[src/rtl/alu_pkg.sv]
// alu_pkg
// Shared definitions for the ALU compare path.
//   state_t : controller state encoding (S_IDLE=0, S_RUN=1, S_DONE=2)
//   SLICE_W : bits of each operand consumed per comparator step
package alu_pkg;

    localparam int SLICE_W = 2;

    typedef enum logic [1:0] {
        S_IDLE = 2'd0,
        S_RUN  = 2'd1,
        S_DONE = 2'd2
    } state_t;

endpackage

[src/rtl/serial_cmp_ctrl_if.sv]
// serial_cmp_ctrl_if
// Handshake and result bundle of the serial magnitude comparator.
//   start       : request, taken when ready=1
//   data_a/b    : operands, sampled on the accept cycle
//   ready       : controller idle
//   done        : one-cycle result-valid pulse
//   eq/gt/lt    : result flags, held until the next result or reset
//   steps_used  : slice evaluations consumed by the last compare
// master drives the request side, slave is the controller.
interface serial_cmp_ctrl_if #(
    parameter int WIDTH = 32
) ();

    localparam int CNT_W = $clog2(WIDTH / 2);

    logic             start;
    logic [WIDTH-1:0] data_a;
    logic [WIDTH-1:0] data_b;
    logic             ready;
    logic             done;
    logic             eq;
    logic             gt;
    logic             lt;
    logic [CNT_W:0]   steps_used;

    modport master (
        output start, data_a, data_b,
        input  ready, done, eq, gt, lt, steps_used
    );

    modport slave (
        input  start, data_a, data_b,
        output ready, done, eq, gt, lt, steps_used
    );

endinterface

[src/rtl/comparator_2.sv]
// comparator_2
// Combinational 2-bit magnitude comparator slice with a cascaded EQ/GT chain.
//   a, b    : operand pair for this slice
//   eq_in   : all more-significant pairs were equal
//   gt_in   : A already known greater from more-significant pairs
//   eq_out  : A == B through this slice
//   gt_out  : A > B through this slice
module comparator_2
    import alu_pkg::*;
(
    input  logic [SLICE_W-1:0] a,
    input  logic [SLICE_W-1:0] b,
    input  logic               eq_in,
    input  logic               gt_in,
    output logic               eq_out,
    output logic               gt_out
);

    // Once a more-significant pair has decided the result, this slice can
    // only pass it through; it contributes only while the chain is still equal.
    assign eq_out = eq_in & (a == b);
    assign gt_out = gt_in | (eq_in & (a > b));

endmodule

[src/rtl/serial_cmp_ctrl.sv]
// serial_cmp_ctrl
// Multi-cycle magnitude comparator: walks the operands two bits per cycle,
// MSB pair first, through one comparator_2 slice and stops as soon as the
// result is decided.
// Ports:
//   clock : rising-edge clock
//   reset : synchronous, active-low
//   bus   : serial_cmp_ctrl_if.slave (start/data_a/data_b in;
//           ready/done/eq/gt/lt/steps_used out)
// Configuration:
//   SERIAL_CMP_SIGNED_EN : when defined, two's-complement signed compare;
//                          otherwise unsigned.
module serial_cmp_ctrl
    import alu_pkg::*;
#(
    parameter int WIDTH = 32
) (
    input  logic               clock,
    input  logic               reset,
    serial_cmp_ctrl_if.slave   bus
);

    localparam int STEPS = WIDTH / 2;
    localparam int CNT_W = $clog2(WIDTH / 2);
    localparam logic [CNT_W:0] LAST_CNT = (CNT_W + 1)'(STEPS);

    state_t           state;
    state_t           state_nx;

    logic [WIDTH-1:0] sh_a;
    logic [WIDTH-1:0] sh_b;
    logic [WIDTH-1:0] load_a;
    logic [WIDTH-1:0] load_b;
    logic             chain_eq;
    logic             chain_gt;
    logic [CNT_W:0]   cnt;
    logic [CNT_W:0]   cnt_inc;
    logic             last_step;

    logic             slice_eq;
    logic             slice_gt;

    logic             res_eq;
    logic             res_gt;
    logic             res_lt;
    logic [CNT_W:0]   res_steps;

`ifdef SERIAL_CMP_SIGNED_EN
    // Flipping the sign bit maps two's-complement order onto unsigned order,
    // so the rest of the datapath stays unsigned.
    assign load_a = {~bus.data_a[WIDTH-1], bus.data_a[WIDTH-2:0]};
    assign load_b = {~bus.data_b[WIDTH-1], bus.data_b[WIDTH-2:0]};
`else
    assign load_a = bus.data_a;
    assign load_b = bus.data_b;
`endif

    assign cnt_inc   = cnt + {{CNT_W{1'b0}}, 1'b1};
    assign last_step = (cnt_inc == LAST_CNT);

    comparator_2 u_slice (
        .a      (sh_a[WIDTH-1 -: SLICE_W]),
        .b      (sh_b[WIDTH-1 -: SLICE_W]),
        .eq_in  (chain_eq),
        .gt_in  (chain_gt),
        .eq_out (slice_eq),
        .gt_out (slice_gt)
    );

    // State register.
    always_ff @(posedge clock) begin
        if (!reset) begin
            state <= S_IDLE;
        end else begin
            state <= state_nx;
        end
    end

    // Next-state logic and handshake outputs. RUN leaves as soon as the
    // chain goes unequal, because lower pairs can no longer change the result.
    always_comb begin
        state_nx  = state;
        bus.ready = 1'b0;
        bus.done  = 1'b0;
        case (state)
            S_IDLE: begin
                bus.ready = 1'b1;
                if (bus.start) begin
                    state_nx = S_RUN;
                end
            end
            S_RUN: begin
                if (!slice_eq || last_step) begin
                    state_nx = S_DONE;
                end
            end
            S_DONE: begin
                bus.done = 1'b1;
                state_nx = S_IDLE;
            end
            default: begin
                state_nx = S_IDLE;
            end
        endcase
    end

    // Operand shifters, compare chain and step counter.
    always_ff @(posedge clock) begin
        if (!reset) begin
            sh_a     <= '0;
            sh_b     <= '0;
            chain_eq <= 1'b0;
            chain_gt <= 1'b0;
            cnt      <= '0;
        end else begin
            case (state)
                S_IDLE: begin
                    if (bus.start) begin
                        sh_a     <= load_a;
                        sh_b     <= load_b;
                        chain_eq <= 1'b1;
                        chain_gt <= 1'b0;
                        cnt      <= '0;
                    end
                end
                S_RUN: begin
                    chain_eq <= slice_eq;
                    chain_gt <= slice_gt;
                    sh_a     <= {sh_a[WIDTH-SLICE_W-1:0], {SLICE_W{1'b0}}};
                    sh_b     <= {sh_b[WIDTH-SLICE_W-1:0], {SLICE_W{1'b0}}};
                    cnt      <= cnt_inc;
                end
                default: begin
                end
            endcase
        end
    end

    // Result holding registers. They are loaded on the RUN exit edge from the
    // slice outputs, which is the same value the chain registers take, so the
    // flags are already valid during the DONE cycle and then hold.
    always_ff @(posedge clock) begin
        if (!reset) begin
            res_eq    <= 1'b0;
            res_gt    <= 1'b0;
            res_lt    <= 1'b0;
            res_steps <= '0;
        end else if (state == S_RUN && state_nx == S_DONE) begin
            res_eq    <= slice_eq;
            res_gt    <= slice_gt;
            res_lt    <= ~slice_eq & ~slice_gt;
            res_steps <= cnt_inc;
        end
    end

    assign bus.eq         = res_eq;
    assign bus.gt         = res_gt;
    assign bus.lt         = res_lt;
    assign bus.steps_used = res_steps;

endmodule

[src/flat_wrapper.sv]
// flat-port wrapper written by rule: the top's interface ports become plain ports
module serial_cmp_ctrl_flat import alu_pkg::*;
#(
    parameter int WIDTH = 32
)
  (clock, reset, bus_start, bus_data_a, bus_data_b, bus_ready, bus_done, bus_eq, bus_gt, bus_lt, bus_steps_used);
  serial_cmp_ctrl_if #(.WIDTH(WIDTH)) bus_i ();
  input  logic clock;
  input  logic reset;
  input wire logic [$bits(bus_i.start)-1:0] bus_start;
  input wire logic [$bits(bus_i.data_a)-1:0] bus_data_a;
  input wire logic [$bits(bus_i.data_b)-1:0] bus_data_b;
  output wire logic [$bits(bus_i.ready)-1:0] bus_ready;
  output wire logic [$bits(bus_i.done)-1:0] bus_done;
  output wire logic [$bits(bus_i.eq)-1:0] bus_eq;
  output wire logic [$bits(bus_i.gt)-1:0] bus_gt;
  output wire logic [$bits(bus_i.lt)-1:0] bus_lt;
  output wire logic [$bits(bus_i.steps_used)-1:0] bus_steps_used;
  assign bus_i.start = bus_start;
  assign bus_i.data_a = bus_data_a;
  assign bus_i.data_b = bus_data_b;
  assign bus_ready = bus_i.ready;
  assign bus_done = bus_i.done;
  assign bus_eq = bus_i.eq;
  assign bus_gt = bus_i.gt;
  assign bus_lt = bus_i.lt;
  assign bus_steps_used = bus_i.steps_used;
  serial_cmp_ctrl #(.WIDTH(WIDTH)) u_core (.clock(clock), .reset(reset), .bus(bus_i));
endmodule
[config.mk]
export PLATFORM = asap7
export DESIGN_NAME = serial_cmp_ctrl_flat
export DESIGN_NICKNAME = d
export VERILOG_FILES = /design/src/rtl/alu_pkg.sv /design/src/rtl/serial_cmp_ctrl_if.sv /design/src/rtl/comparator_2.sv /design/src/rtl/serial_cmp_ctrl.sv /design/src/flat_wrapper.sv
export SDC_FILE = /design/constraint.sdc
export NUM_CORES = 1
export LEC_CHECK = 0
export ABC_CLOCK_PERIOD_IN_PS = 290
export BUFFER_PORTS_ARGS = -buffer_cell BUFx2_ASAP7_75t_R
export CAP_MARGIN = 25
export CORE_MARGIN = 1
export CORE_UTILIZATION = 50
export CORNER = TC
export DETAILED_ROUTE_END_ITERATION = 10
export GPL_TIMING_DRIVEN = 1
export PLACE_DENSITY = 0.77
export SYNTH_ARGS = -nofsm -noshare
export SYNTH_HDL_FRONTEND = slang
export SYNTH_SLANG_ARGS = --single-unit
[constraint.sdc]
# times in ps, capacitances in fF
create_clock -name clock -period 290 [get_ports clock]
set_clock_uncertainty 5 [all_clocks]
set_input_delay 29 -clock clock [delete_from_list [all_inputs] [get_ports clock]]
set_output_delay 29 -clock clock [all_outputs]
set_load 1 [all_outputs]
# == Yosys cells after proc, flatten, opt, wreduce, memory -nomap -nowiden ==
# Cells that the tools add are included.
# totals
wordCells,45
regBits,81
in_bits,67
output_inout_bits,10
# classes
n_bitwise,6
n_eq_ne,6
n_addsub,1
n_reduce_logical,6
n_mux,15
magnitude_cmp,1
# op_table
cell,n
32-bit case mux with 2 select lines,2
32-bit two-way mux,2
5-bit case mux with 2 select lines,1
5-bit by 1-bit adder with 5-bit output (second input constant),1
5-bit == test (second input constant),1
5-bit two-way mux,1
2-bit == test (second input constant),2
1-bit two-way mux,4
2-bit two-way mux,2
1-bit case mux with 2 select lines,2
2-bit case mux with 2 select lines,1
1-bit bitwise AND,3
2-bit by 1-bit == test with 1-bit output (second input constant),1
2-bit == test,1
2-bit greater-than comparator,1
2-bit logical NOT,1
2-bit != test (second input constant),1
1-bit NOT,2
2-bit AND reduction,1
2-bit nonzero test,1
1-bit logical AND,1
1-bit logical NOT,1
1-bit logical OR,1
1-bit bitwise OR,1

# == Longest topological paths before layout ==
# Gate-level depths: netlist of the first run.
# depth
ltp_word,8
depth_mapped,7
depth_no_buf,5

# == Hierarchy ==
# A second synthesis of the first run with hierarchy kept.
# hier_totals
cells_unflattened,516
hier_area_um2,60.522
# modules_own_cells
module,instances,seq_area_each_um2,cells_each,area_each_um2
serial_cmp_ctrl,1,23.620,508,59.559
comparator_2,1,0.000,8,0.962

# == Least setup slack after synthesis of the first run ==
# No wires, ideal clock.
# synth_path
kind,register to register
start,reg u_core.sh_b[31]
end,"reg u_core.res_steps[1], in the netlist u_core.bus.steps_used[1]"
arrival_time_ps,212.2
path_buffers,0
slack_ps,52.7
synth_period_minus_slack_ps,237.3
t_required_ps,264.9
stages_incl_launch_ff,6
setup_time_ps,20.1
cell_sequence,DFFHQNx1 > XOR2x2 > OR3x2 > OAI21x1 > OR2x2 > OA211x2
# synth_between
elab_chain_len,8
# synth_rtl
item,line_no,text
"start, declared",serial_cmp_ctrl.sv:31,logic [WIDTH-1:0] sh_b;
"start signal, assigned",serial_cmp_ctrl.sv:120,sh_b <= load_b;
"start signal, assigned",serial_cmp_ctrl.sv:130,"sh_b <= {sh_b[WIDTH-SLICE_W-1:0], {SLICE_W{1'b0}}};"
2-bit == test,comparator_2.sv:21,assign eq_out = eq_in & (a == b);
1-bit bitwise AND,comparator_2.sv:21,
1-bit logical NOT,serial_cmp_ctrl.sv:93,if (!slice_eq || last_step) begin
1-bit logical OR,serial_cmp_ctrl.sv:93,
2-bit two-way mux,serial_cmp_ctrl.sv:93,
2-bit case mux with 2 select lines,serial_cmp_ctrl.sv:85,case (state)
2-bit == test,serial_cmp_ctrl.sv:148,end else if (state == S_RUN && state_nx == S_DONE) begin
1-bit logical AND,serial_cmp_ctrl.sv:148,
"end signal, assigned",serial_cmp_ctrl.sv:152,res_steps <= cnt_inc;
"end, declared",serial_cmp_ctrl.sv:46,logic [CNT_W:0] res_steps;
# No other way between the ends.
# A chain may end at the register's enable or synchronous reset.

# == Final worst setup path of the first run ==
# layout_path
start,reg u_core.state[1]
end,reg u_core.sh_b[18]
# layout_between
elab_chain_len,3
elab_cells_between_ends,6
classes_between,eq/ne (2); mux (1); reduce/logical (3)
# layout_rtl
item,line_no,text
"start, declared",serial_cmp_ctrl.sv:27,state_t state;
"start signal, assigned",serial_cmp_ctrl.sv:75,state <= state_nx;
2-bit by 1-bit == test with 1-bit output / 2-bit logical NOT (equally long branches),serial_cmp_ctrl.sv:116,case (state)
2-bit nonzero test (no line) / 2-bit != test (equally long branches),n/a,
2-bit AND reduction (no line),n/a,
# Parallel ways exist; a longest one is shown, timed or not.

==> out/results.ini, run 1 <==
[finish]
area_delta_synth_final_pct = 24.7
fillers = 567
fin_nets = 652
final_core_util_pct = 64.1
drive_gt1_share_pct = 67.3
mostFrequentLayoutCells = 177 x OA21x2, 166 x BUFx2, 81 x DFFHQNx1
layout_commonest_cell = OA21x2
antenna_cells = 0

[power_and_ir_drop]
power_frac_clock_pct = 20.5
peakVddDrop_uv = 5500
swShare_pct = 28.3
pwr-share-seq_pct = 49.4
switching_power_uw = 229
p_leak_uw = 0.0604
pwr-share-comb_pct = 30.1
p_int_uw = 582
power_density_nw_per_um2 = 11800

[yosys]
synth-compound-area-share_pct = 39.2
synth_area_per_cell_um2 = 0.126
ys_ff_latch = 81
synth_comb_area_leader = compound AO/OA/AOI/OAI gates
synthSimpleGateAreaFrac_pct = 6.55
synth_fa_ha_area_share_pct = 0
yosys_warnings = 1
syn-num-nets = 506
synthCells = 439
ys_seq_area_share_pct = 42.8
synthDistinctLibCells = 27
synth_xor_area_share_pct = 1.16
syn_area_um2 = 55.2

[floorplan]
ios = 77
die_area_um2 = 156
die_w_um = 12.5
start_util_pct = 51.4
rows = 38
coreArea_um2 = 107
chipHeight_um = 12.5

[clock_network]
numCtsBuffers = 9
insertion_delay_ps = 66
hold_buffers = 63
post-cts-setup-buffers = 0
clk_pin_slew_ps = 38
htree_levels = 3
cts-root-buf = BUFx2
cts-resized-gates = 0
cts.sinks = 81
cts_buffer_depth = 2
cts_tree = done

[timing]
worst_pin_slew_ps = 86.7
timing.final.crit_period_ps = 266
slew_headroom_pct = 72.9
period_share_pct = 91.9
grt_setup_unrepaired = false
hold_viol_final = 0
setup_tns_ps = 0
final-setup-viol-count = 0
holdWs_ps = 5.92
slew_violations = 0
max_freq_mhz = 3750

[critical_path]
cp.required_ps = 338
critPathMaxFanout = 27
cp-start-kind = flop
cp_slowest_cell = DFFHQNx1
endpoint_kind = flop
path_buf_inv = 1
max_stage_delay_ps = 82
cpLargestDelayFamily = flip-flops
critPathArrivalTime_ps = 314
cp_cell_sequence = AND2x2 -> NAND2x1 -> BUFx3 -> OA21x2 -> OA21x2
criticalPathCategory = reg2reg
crit_top_cell = OA21x2

[routing]
vias = 4276
antenna_left = 0
totalWireLength_um = 1090
via_per_inst = 6.42
remaining_drc_errors = 0
drt_pass1_iterations = 4
routedWlPerCell_um = 1.64
first_iter_violations = 100

[grt]
grt_pass1_wl_um = 1770
grt_max_degree = 41
grt_pass1_vias = 4160
gr-total-overflow = 0
grt_usage_pct = 8.75

[placed_design]
gp_congestion = 0.531
portBuffers = 76
hpwl_um = 701

[outcome]
status = finished, final reports clean

[worst_hold_path]
hold_path.class = in2reg

[flow_run]
cap_violations = 0

-- Yosys cell counts (all sizes together) --
master	n	share of area, %
NAND2	9	1.5
AND2	18	3.0
OR4	1	0.18
AND3	5	0.79
OAI22	2	0.53
XOR2	3	0.87
INV	78	6.2
OR3	2	0.34
OAI21	3	0.63
DFFHQN	81	43
AOI211	1	0.32
AO32	5	1.1
OA21	177	33
NOR2	2	0.42
AO21	4	0.63
OA211	11	2.3
XNOR2	1	0.29
AO22	4	0.95
BUF	30	4.1
OR2	2	0.32
-- power by group through the flow --
stage | clock [uW] | sequential [uW] | combinational (uW)
final | 166 | 401 | 244
after floorplan | 0 | 414 | 194
after detailed placement | 0 | 416 | 225
after global routing | 178 | 403 | 256
after global placement | 0 | 416 | 223
after CTS | 169 | 401 | 241
-- final cells by class --
cell class                      instances  area, um2  share of cell area [%]
Multi-Input combinational cell        250       25.9                    37.6
Sequential cell                        81       23.6                    34.3
Timing Repair Buffer                  165       12.5                    18.1
Inverter                               78       3.43                    4.97
Tap cell                               76       2.22                    3.22
Clock buffer                           14       1.11                    1.61
Clock inverter                          2      0.146                   0.212
-- layer usage --
metal,vias to the layer above,wire [um],track usage [%]
M1,1748,-,-
M2,2225,419,19.7
M3,245,507,16.6
M4,58,112,3.33
M5,0,49,3.42
M6,0,0,0
M7,-,0,0
-- state kept, by name, indices dropped and copies added, names as in the netlist, 2 cells and up --
register,count
u_core.sh_a,32
u_core.cnt,5
u_core.state,2
u_core.sh_b,32
u_core.bus.steps_used,5
-- worst register-to-register path: cells and delay by family, from the launching register on --
kind,cells,stage delay [ps]
AOI/OAI and AO/OA,2,58
buffers and inverters,1,46
DFF,1,82
and+or+nand+nor,2,64
-- logic make-up after synthesis --
| logic type | count (synthesis) |
|---|---|
| and+or+nand+nor | 39 |
| AOI/OAI and AO/OA | 207 |
| xor gates and xnor gates | 4 |
| buffers and inverters | 108 |
| DFF | 81 |
-- path summary, 6_finish.rpt --
| path | start | endpoint | slack (ps) | depth (start not counted) |
|---|---|---|---|---|
| hold reg to reg | u_core.sh_a[21] | u_core.sh_a[21] | 61 | 2 |
| setup reg to reg | u_core.state[1] | u_core.sh_b[18] | 24 | 5 |
| setup / recovery | u_core.state[1] | u_core.sh_b[18] | 24 | 5 |
| hold / removal | bus_data_b[5] | u_core.sh_b[5] | 6 | 4 |
-- metrics by stage --
stage | std cells | worst slack (ps) | area (um2) | power, uW
4_1_cts | 651 | 26.5 | 67.8 | 811
5_1_grt | 666 | 15.3 | 68.9 | 838
3_5_place_dp | 572 | 29.6 | 61.9 | 641
3_3_place_gp | 572 | 33.7 | 61.9 | 640
6_report | 666 | 23.6 | 68.9 | 812
2_1_floorplan | 439 | 52.7 | 55.2 | 608
Power figures use the tool's default switching activity.
==> run 2, diff against run 1 <==
Settings changed: CORE_UTILIZATION 50 to 56, PLACE_DENSITY 0.77 to 0.84.
==> run 2 against run 1 <==
Critical path type unchanged. Highest routed layer unchanged. Cell area shrank 0.57%. Critical endpoint is now u_core.sh_a[10]. Core utilization rose by 7.2 points. Sequential cell count did not move. Sequential power hardly changed. Global-route usage grew 0.70 points.
==> out/results.ini, run 2 (synthesis gave the netlist of run 1 again) <==
[floorplan]
rows = 36  ; was 38
chipHeight_um = 11.9  ; was 12.5 um
die_w_um = 11.9  ; was 12.5 um
die_area_um2 = 142  ; was 156 um2
start_util_pct = 57.5  ; was 51.4%
coreArea_um2 = 96.1  ; was 107 um2
ios = 77  ; unchanged

[routing]
via_per_inst = 6.31  ; was 6.42
vias = 4142  ; was 4,276
remaining_drc_errors = 0  ; unchanged
wl_m2_um = 409  ; was 419 um
antenna_left = 0  ; unchanged
routed-wl-m4_um = 98  ; was 112 um
first_iter_violations = 143  ; was 100
totalWireLength_um = 1060  ; was 1090 um
wl_m3_um = 491  ; was 507 um
drt_pass1_iterations = 3  ; was 4
routedWlPerCell_um = 1.62  ; was 1.64 um

[critical_path]
crit_top_cell = OA21x2  ; unchanged
max_stage_delay_ps = 82  ; about the same
cpLargestDelayFamily = flip-flops  ; unchanged
r2r_cells = 5  ; unchanged
crit_cells = 5  ; unchanged
cp-start-kind = flop  ; unchanged
critPathMaxFanout = 45  ; was 27
path_buf_inv = 1  ; unchanged
critPathArrivalTime_ps = 310  ; was 314 ps
cp.required_ps = 339  ; was 338 ps
criticalPathCategory = reg2reg  ; unchanged
cp_slowest_cell = DFFHQNx1  ; unchanged
cp_cell_sequence = AND2x2 -> NAND2x1 -> BUFx6f -> OA21x2 -> OA21x2  ; was AND2x2 -> NAND2x1 -> BUFx3 -> OA21x2 -> OA21x2
endpoint_kind = flop  ; unchanged

[grt]
grt_pass1_wl_um = 1740  ; was 1770 um
grt_usage_pct = 9.44  ; was 8.75%
grt_pass1_vias = 4112  ; was 4,160
gr-total-overflow = 0  ; unchanged
grt_max_degree = 46  ; was 41

[timing]
period_share_pct = 90.1  ; was 91.9%
timing.final.crit_period_ps = 261  ; was 266 ps
max_freq_mhz = 3830  ; was 3750 MHz
slew_headroom_pct = 71.1  ; was 72.9%
worst_pin_slew_ps = 92.6  ; was 86.7 ps
slew_violations = 0  ; unchanged
hold_viol_final = 0  ; unchanged
grt_setup_unrepaired = false  ; unchanged
setup_tns_ps = 0  ; unchanged
final-setup-viol-count = 0  ; unchanged

[clock_network]
insertion_delay_ps = 66  ; about the same
cts.sinks = 81  ; unchanged
cts-root-buf = BUFx2  ; unchanged
numCtsBuffers = 9  ; unchanged
htree_levels = 3  ; unchanged
cts_tree = done  ; unchanged
cts_buffer_depth = 2  ; unchanged
clk_pin_slew_ps = 38  ; about the same
cts-resized-gates = 0  ; unchanged

[finish]
seq_area_um2 = 23.6  ; unchanged
final_core_util_pct = 71.3  ; was 64.1%
layout_commonest_cell = OA21x2  ; unchanged
fin_nets = 646  ; was 652
fillers = 492  ; was 567
multi_input_area_um2 = 25.9  ; unchanged
antenna_cells = 0  ; unchanged
mostFrequentLayoutCells = 177 x OA21x2, 160 x BUFx2, 81 x DFFHQNx1  ; was 177 x OA21x2, 166 x BUFx2, 81 x DFFHQNx1
top_regs = u_core.sh_a: 32 flops, u_core.sh_b: 32 flops  ; unchanged
drive_gt1_share_pct = 67.0  ; was 67.3%
area_delta_synth_final_pct = 24.0  ; was 24.7%
fin_area_um2 = 68.5  ; was 68.9 um2

[outcome]
status = finished, final reports clean  ; unchanged

[power_and_ir_drop]
p_leak_uw = 0.0603  ; was 0.0604 uW
peakVddDrop_uv = 3980  ; was 5500 uV
power_density_nw_per_um2 = 12100  ; was 11,800 nW/um2

[worst_hold_path]
whs_path_depth = 4  ; unchanged
hold_path.class = in2reg  ; unchanged

[flow_run]
cap_violations = 0  ; unchanged

[placed_design]
hpwl_um = 696  ; was 701 um
placed_area_um2 = 61.8  ; was 61.9 um2
portBuffers = 76  ; unchanged
gp_congestion = 0.543  ; was 0.531

[run 2: cell count changes in the layout (fill, tap and decap cells not counted)]
| cell | before | now |
|---|---|---|
| BUFx3 | 6 | 7 |
| INVx3 | 2 | 1 |
| BUFx2 | 166 | 160 |
| BUFx4f | 2 | 1 |
| BUFx6f | 5 | 4 |
| BUFx10 | 0 | 2 |
[run 2: metal layers]
layer,global-route usage (%),up-vias,share of wire [%]
M5,4.76,0,5.7
M1,-,1736,-
M7,0,-,0
M4,2.47,55,9.2
M6,0,0,0
M3,17.9,204,46
M2,21.4,2147,39
[run 2: path summary, 6_finish.rpt]
| check | from | end | slack, ps |
|---|---|---|---|
| worst max-delay path | u_core.state[1] | u_core.sh_a[10] | 29 |
| worst min-delay path | bus_data_a[18] | u_core.sh_a[18] | 6 |
| worst max register to register | u_core.state[1] | u_core.sh_a[10] | 29 |
| worst min register to register | u_core.sh_b[2] | u_core.sh_b[2] | 61 |
[run 2: through the flow]
| step | setup slack [ps] | power, uW | cells | hold WS (ps) |
|---|---|---|---|---|
| 6_report | 28.8 | 830 | 656 | 6.03 |
| 5_1_grt | 19.2 | 855 | 656 | 0.0441 |
| 4_1_cts | 28.9 | 831 | 648 | 0.0259 |
| 3_5_place_dp | 35.3 | 641 | 568 | 60.5 |
| 3_3_place_gp | 39.0 | 638 | 568 | 60.3 |
| 2_1_floorplan | 52.7 | 608 | 439 | 43.4 |
[run 2: area by class of cell]
class,count,share of cell area (%)
Clock inverter,1,0.106
Multi-Input combinational cell,250,37.8
Clock buffer,15,2.04
Tap cell,72,3.07
Sequential cell,81,34.5
Inverter,78,5.00
Timing Repair Buffer,159,17.5
[run 2: report_power, final]
part           internal, uW  leakage [uW]  switching [uW]
Combinational           137        0.0404             104
Sequential              387        0.0183            14.6
Clock                  77.4       0.00165             109
[run 2: what timing repair did]
| item | 4_1_cts | 5_1_grt |
|---|---|---|
| setup buffers | 0 | 0 |
| hold buffers | 64 | 8 |
| hold endpoints to repair | 62 | 8 |
[run 2: tightest hold or removal path, stage by stage]
cell,delay (ps)
BUFx2,15
BUFx2,17
OA21x2,22
OA21x2,15
==> run 3, diff against run 2 <==
Settings changed: CELL_PAD_IN_SITES_DETAIL_PLACEMENT from default to 0, CELL_PAD_IN_SITES_GLOBAL_PLACEMENT from default to 1, CORE_UTILIZATION 56 to 44.
==> run 3 against run 2 <==
Clock power is 2% higher. Largest cell class unchanged. Register-to-register slack worse by 12 ps. Highest routed layer unchanged. Worst hold slack improved by 2.2 ps.
==> out/results.ini, run 3 (synthesis gave the netlist of run 1 again) <==
[timing]
final-setup-viol-count = 0  ; unchanged
grt_setup_unrepaired = false  ; unchanged
slew_violations = 0  ; unchanged
period_share_pct = 94.1  ; was 90.1%
max_freq_mhz = 3660  ; was 3830 MHz
slew_headroom_pct = 65.3  ; was 71.1%
setup_tns_ps = 0  ; unchanged
timing.final.crit_period_ps = 273  ; was 261 ps
worst_pin_slew_ps = 111  ; was 92.6 ps
hold_viol_final = 0  ; unchanged

[finish]
mostFrequentLayoutCells = 177 x OA21x2, 139 x BUFx2, 81 x DFFHQNx1  ; was 177 x OA21x2, 160 x BUFx2, 81 x DFFHQNx1
area_delta_synth_final_pct = 22.7  ; was 24.0%
layout_commonest_cell = OA21x2  ; unchanged
fin_nets = 633  ; was 646
drive_gt1_share_pct = 66.1  ; was 67.0%
fillers = 665  ; was 492
antenna_cells = 0  ; unchanged
final_core_util_pct = 55.0  ; was 71.3%
top_regs = u_core.sh_a: 32 flops, u_core.sh_b: 32 flops  ; unchanged

[critical_path]
r2r_slack_ps = 17  ; was 29 ps
criticalPathCategory = reg2reg  ; unchanged
critPathMaxFanout = 60  ; was 45
endpoint_kind = flop  ; unchanged
critPathArrivalTime_ps = 319  ; was 310 ps
max_stage_delay_ps = 78  ; was 82 ps
worstReg2RegEnd = u_core.sh_b[15]  ; was u_core.sh_a[10]
cp-start-kind = flop  ; unchanged
cp_cell_sequence = AND2x2 -> NAND2x1 -> BUFx6f -> OA21x2 -> OA21x2  ; unchanged
reg2reg_from = u_core.state[1]  ; unchanged
cp_slowest_cell = DFFHQNx1  ; unchanged
path_buf_inv = 1  ; unchanged
cpLargestDelayFamily = flip-flops  ; unchanged
cp.required_ps = 336  ; was 339 ps
crit_top_cell = OA21x2  ; unchanged
r2r_cells = 5  ; unchanged

[floorplan]
ios = 77  ; unchanged
die_w_um = 13.2  ; was 11.9 um
die_area_um2 = 174  ; was 142 um2
rows = 41  ; was 36
coreArea_um2 = 123  ; was 96.1 um2
chipHeight_um = 13.2  ; was 11.9 um
start_util_pct = 44.8  ; was 57.5%

[placed_design]
gp_congestion = 0.519  ; was 0.543
portBuffers = 76  ; unchanged
hpwl_um = 683  ; was 696 um

[worst_hold_path]
whs_path_depth = 3  ; was 4
hold_path.class = in2reg  ; unchanged
min_from = bus_data_a[3]  ; was bus_data_a[18]
hold_end = u_core.sh_a[3]  ; was u_core.sh_a[18]

[routing]
via_per_inst = 6.29  ; was 6.31
first_iter_violations = 106  ; was 143
antenna_left = 0  ; unchanged
totalWireLength_um = 1050  ; was 1060 um
drt_pass1_iterations = 3  ; unchanged
vias = 4098  ; was 4,142
routedWlPerCell_um = 1.62  ; about the same
remaining_drc_errors = 0  ; unchanged

[grt]
grt_pass1_wl_um = 1750  ; was 1740 um
gr-total-overflow = 0  ; unchanged
grt_usage_pct = 7.56  ; was 9.44%
grt_pass1_vias = 4079  ; was 4,112
grt_max_degree = 83  ; was 46

[clock_network]
numCtsBuffers = 9  ; unchanged
cts.sinks = 81  ; unchanged
cts-root-buf = BUFx4  ; was BUFx2
insertion_delay_ps = 63  ; was 66 ps
cts_buffer_depth = 2  ; unchanged
htree_levels = 3  ; unchanged
clk_pin_slew_ps = 23  ; was 38 ps
cts_tree = done  ; unchanged

[outcome]
status = finished, final reports clean  ; unchanged

[power_and_ir_drop]
power_density_nw_per_um2 = 12300  ; was 12,100 nW/um2
p_leak_uw = 0.0593  ; was 0.0603 uW
peakVddDrop_uv = 7140  ; was 3980 uV

[flow_run]
cap_violations = 0  ; unchanged

==> run 3: stage by stage <==
| stage | instance area (um2) | std cells | setup slack (ps) | hold slack (ps) | total power, uW |
|---|---|---|---|---|---|
| after floorplan | 55.2 | 439 | 52.7 | 43.4 | 608 |
| after global placement | 61.7 | 575 | 28.2 | 59.9 | 639 |
| after detailed placement | 61.7 | 575 | 25.3 | 59.9 | 640 |
| after CTS | 67.7 | 651 | 26.0 | 0.372 | 834 |
| after global routing | 67.7 | 652 | 14.9 | 5.09 | 858 |
| final | 67.7 | 652 | 17.0 | 8.19 | 830 |
==> run 3: timing repair <==
item / 4_1_cts / 5_1_grt
endpoints found under the hold margin: 61 / 1
hold buffers: 61 / 1
resized for setup: 0 / 0
setup buffers: 0 / 0
==> run 3: layout make-up <==
cell class	instances	area, um2	share of cell area (%)
Sequential cell	81	23.6	34.9
Timing Repair Buffer	146	10.9	16.1
Inverter	78	3.43	5.06
Tap cell	82	2.39	3.53
Clock inverter	2	0.146	0.215
Multi-Input combinational cell	250	25.9	38.2
Clock buffer	13	1.34	1.98
==> run 3: power breakdown <==
group / switching, uW / internal [uW] / total (uW)
logic: 103 / 135 / 238
registers: 14.1 / 388 / 402
clock network: 109 / 80.9 / 190
==> run 3: tightest hold or removal path: cells and delay by family <==
family / cells / cell delay (ps)
buffers and inverters: 2 / 32
AO/OA/AOI/OAI: 1 / 29
==> run 3: worst max-delay path by stage <==
stage,slack (ps),endpoint,depth (start not counted),from
after floorplan,53,u_core.bus.steps_used[1],5,u_core.sh_b[31]
after global placement,28,u_core.sh_b[29],5,u_core.state[1]
after detailed placement,25,u_core.sh_b[29],5,u_core.state[1]
after CTS,26,u_core.sh_b[29],5,u_core.state[1]
after global routing,15,u_core.sh_b[29],5,u_core.state[1]
final,17,u_core.sh_b[15],5,u_core.state[1]
==> run 3: per-layer routing <==
| layer | vias up | global-route usage [%] | wire (um) |
|---|---|---|---|
| M1 | 1709 | - | - |
| M2 | 2155 | 16.9 | 459 |
| M3 | 180 | 14.6 | 475 |
| M4 | 54 | 1.94 | 68 |
| M5 | 0 | 3.66 | 50 |
| M6 | 0 | 0 | 0 |
| M7 | - | 0 | 0 |
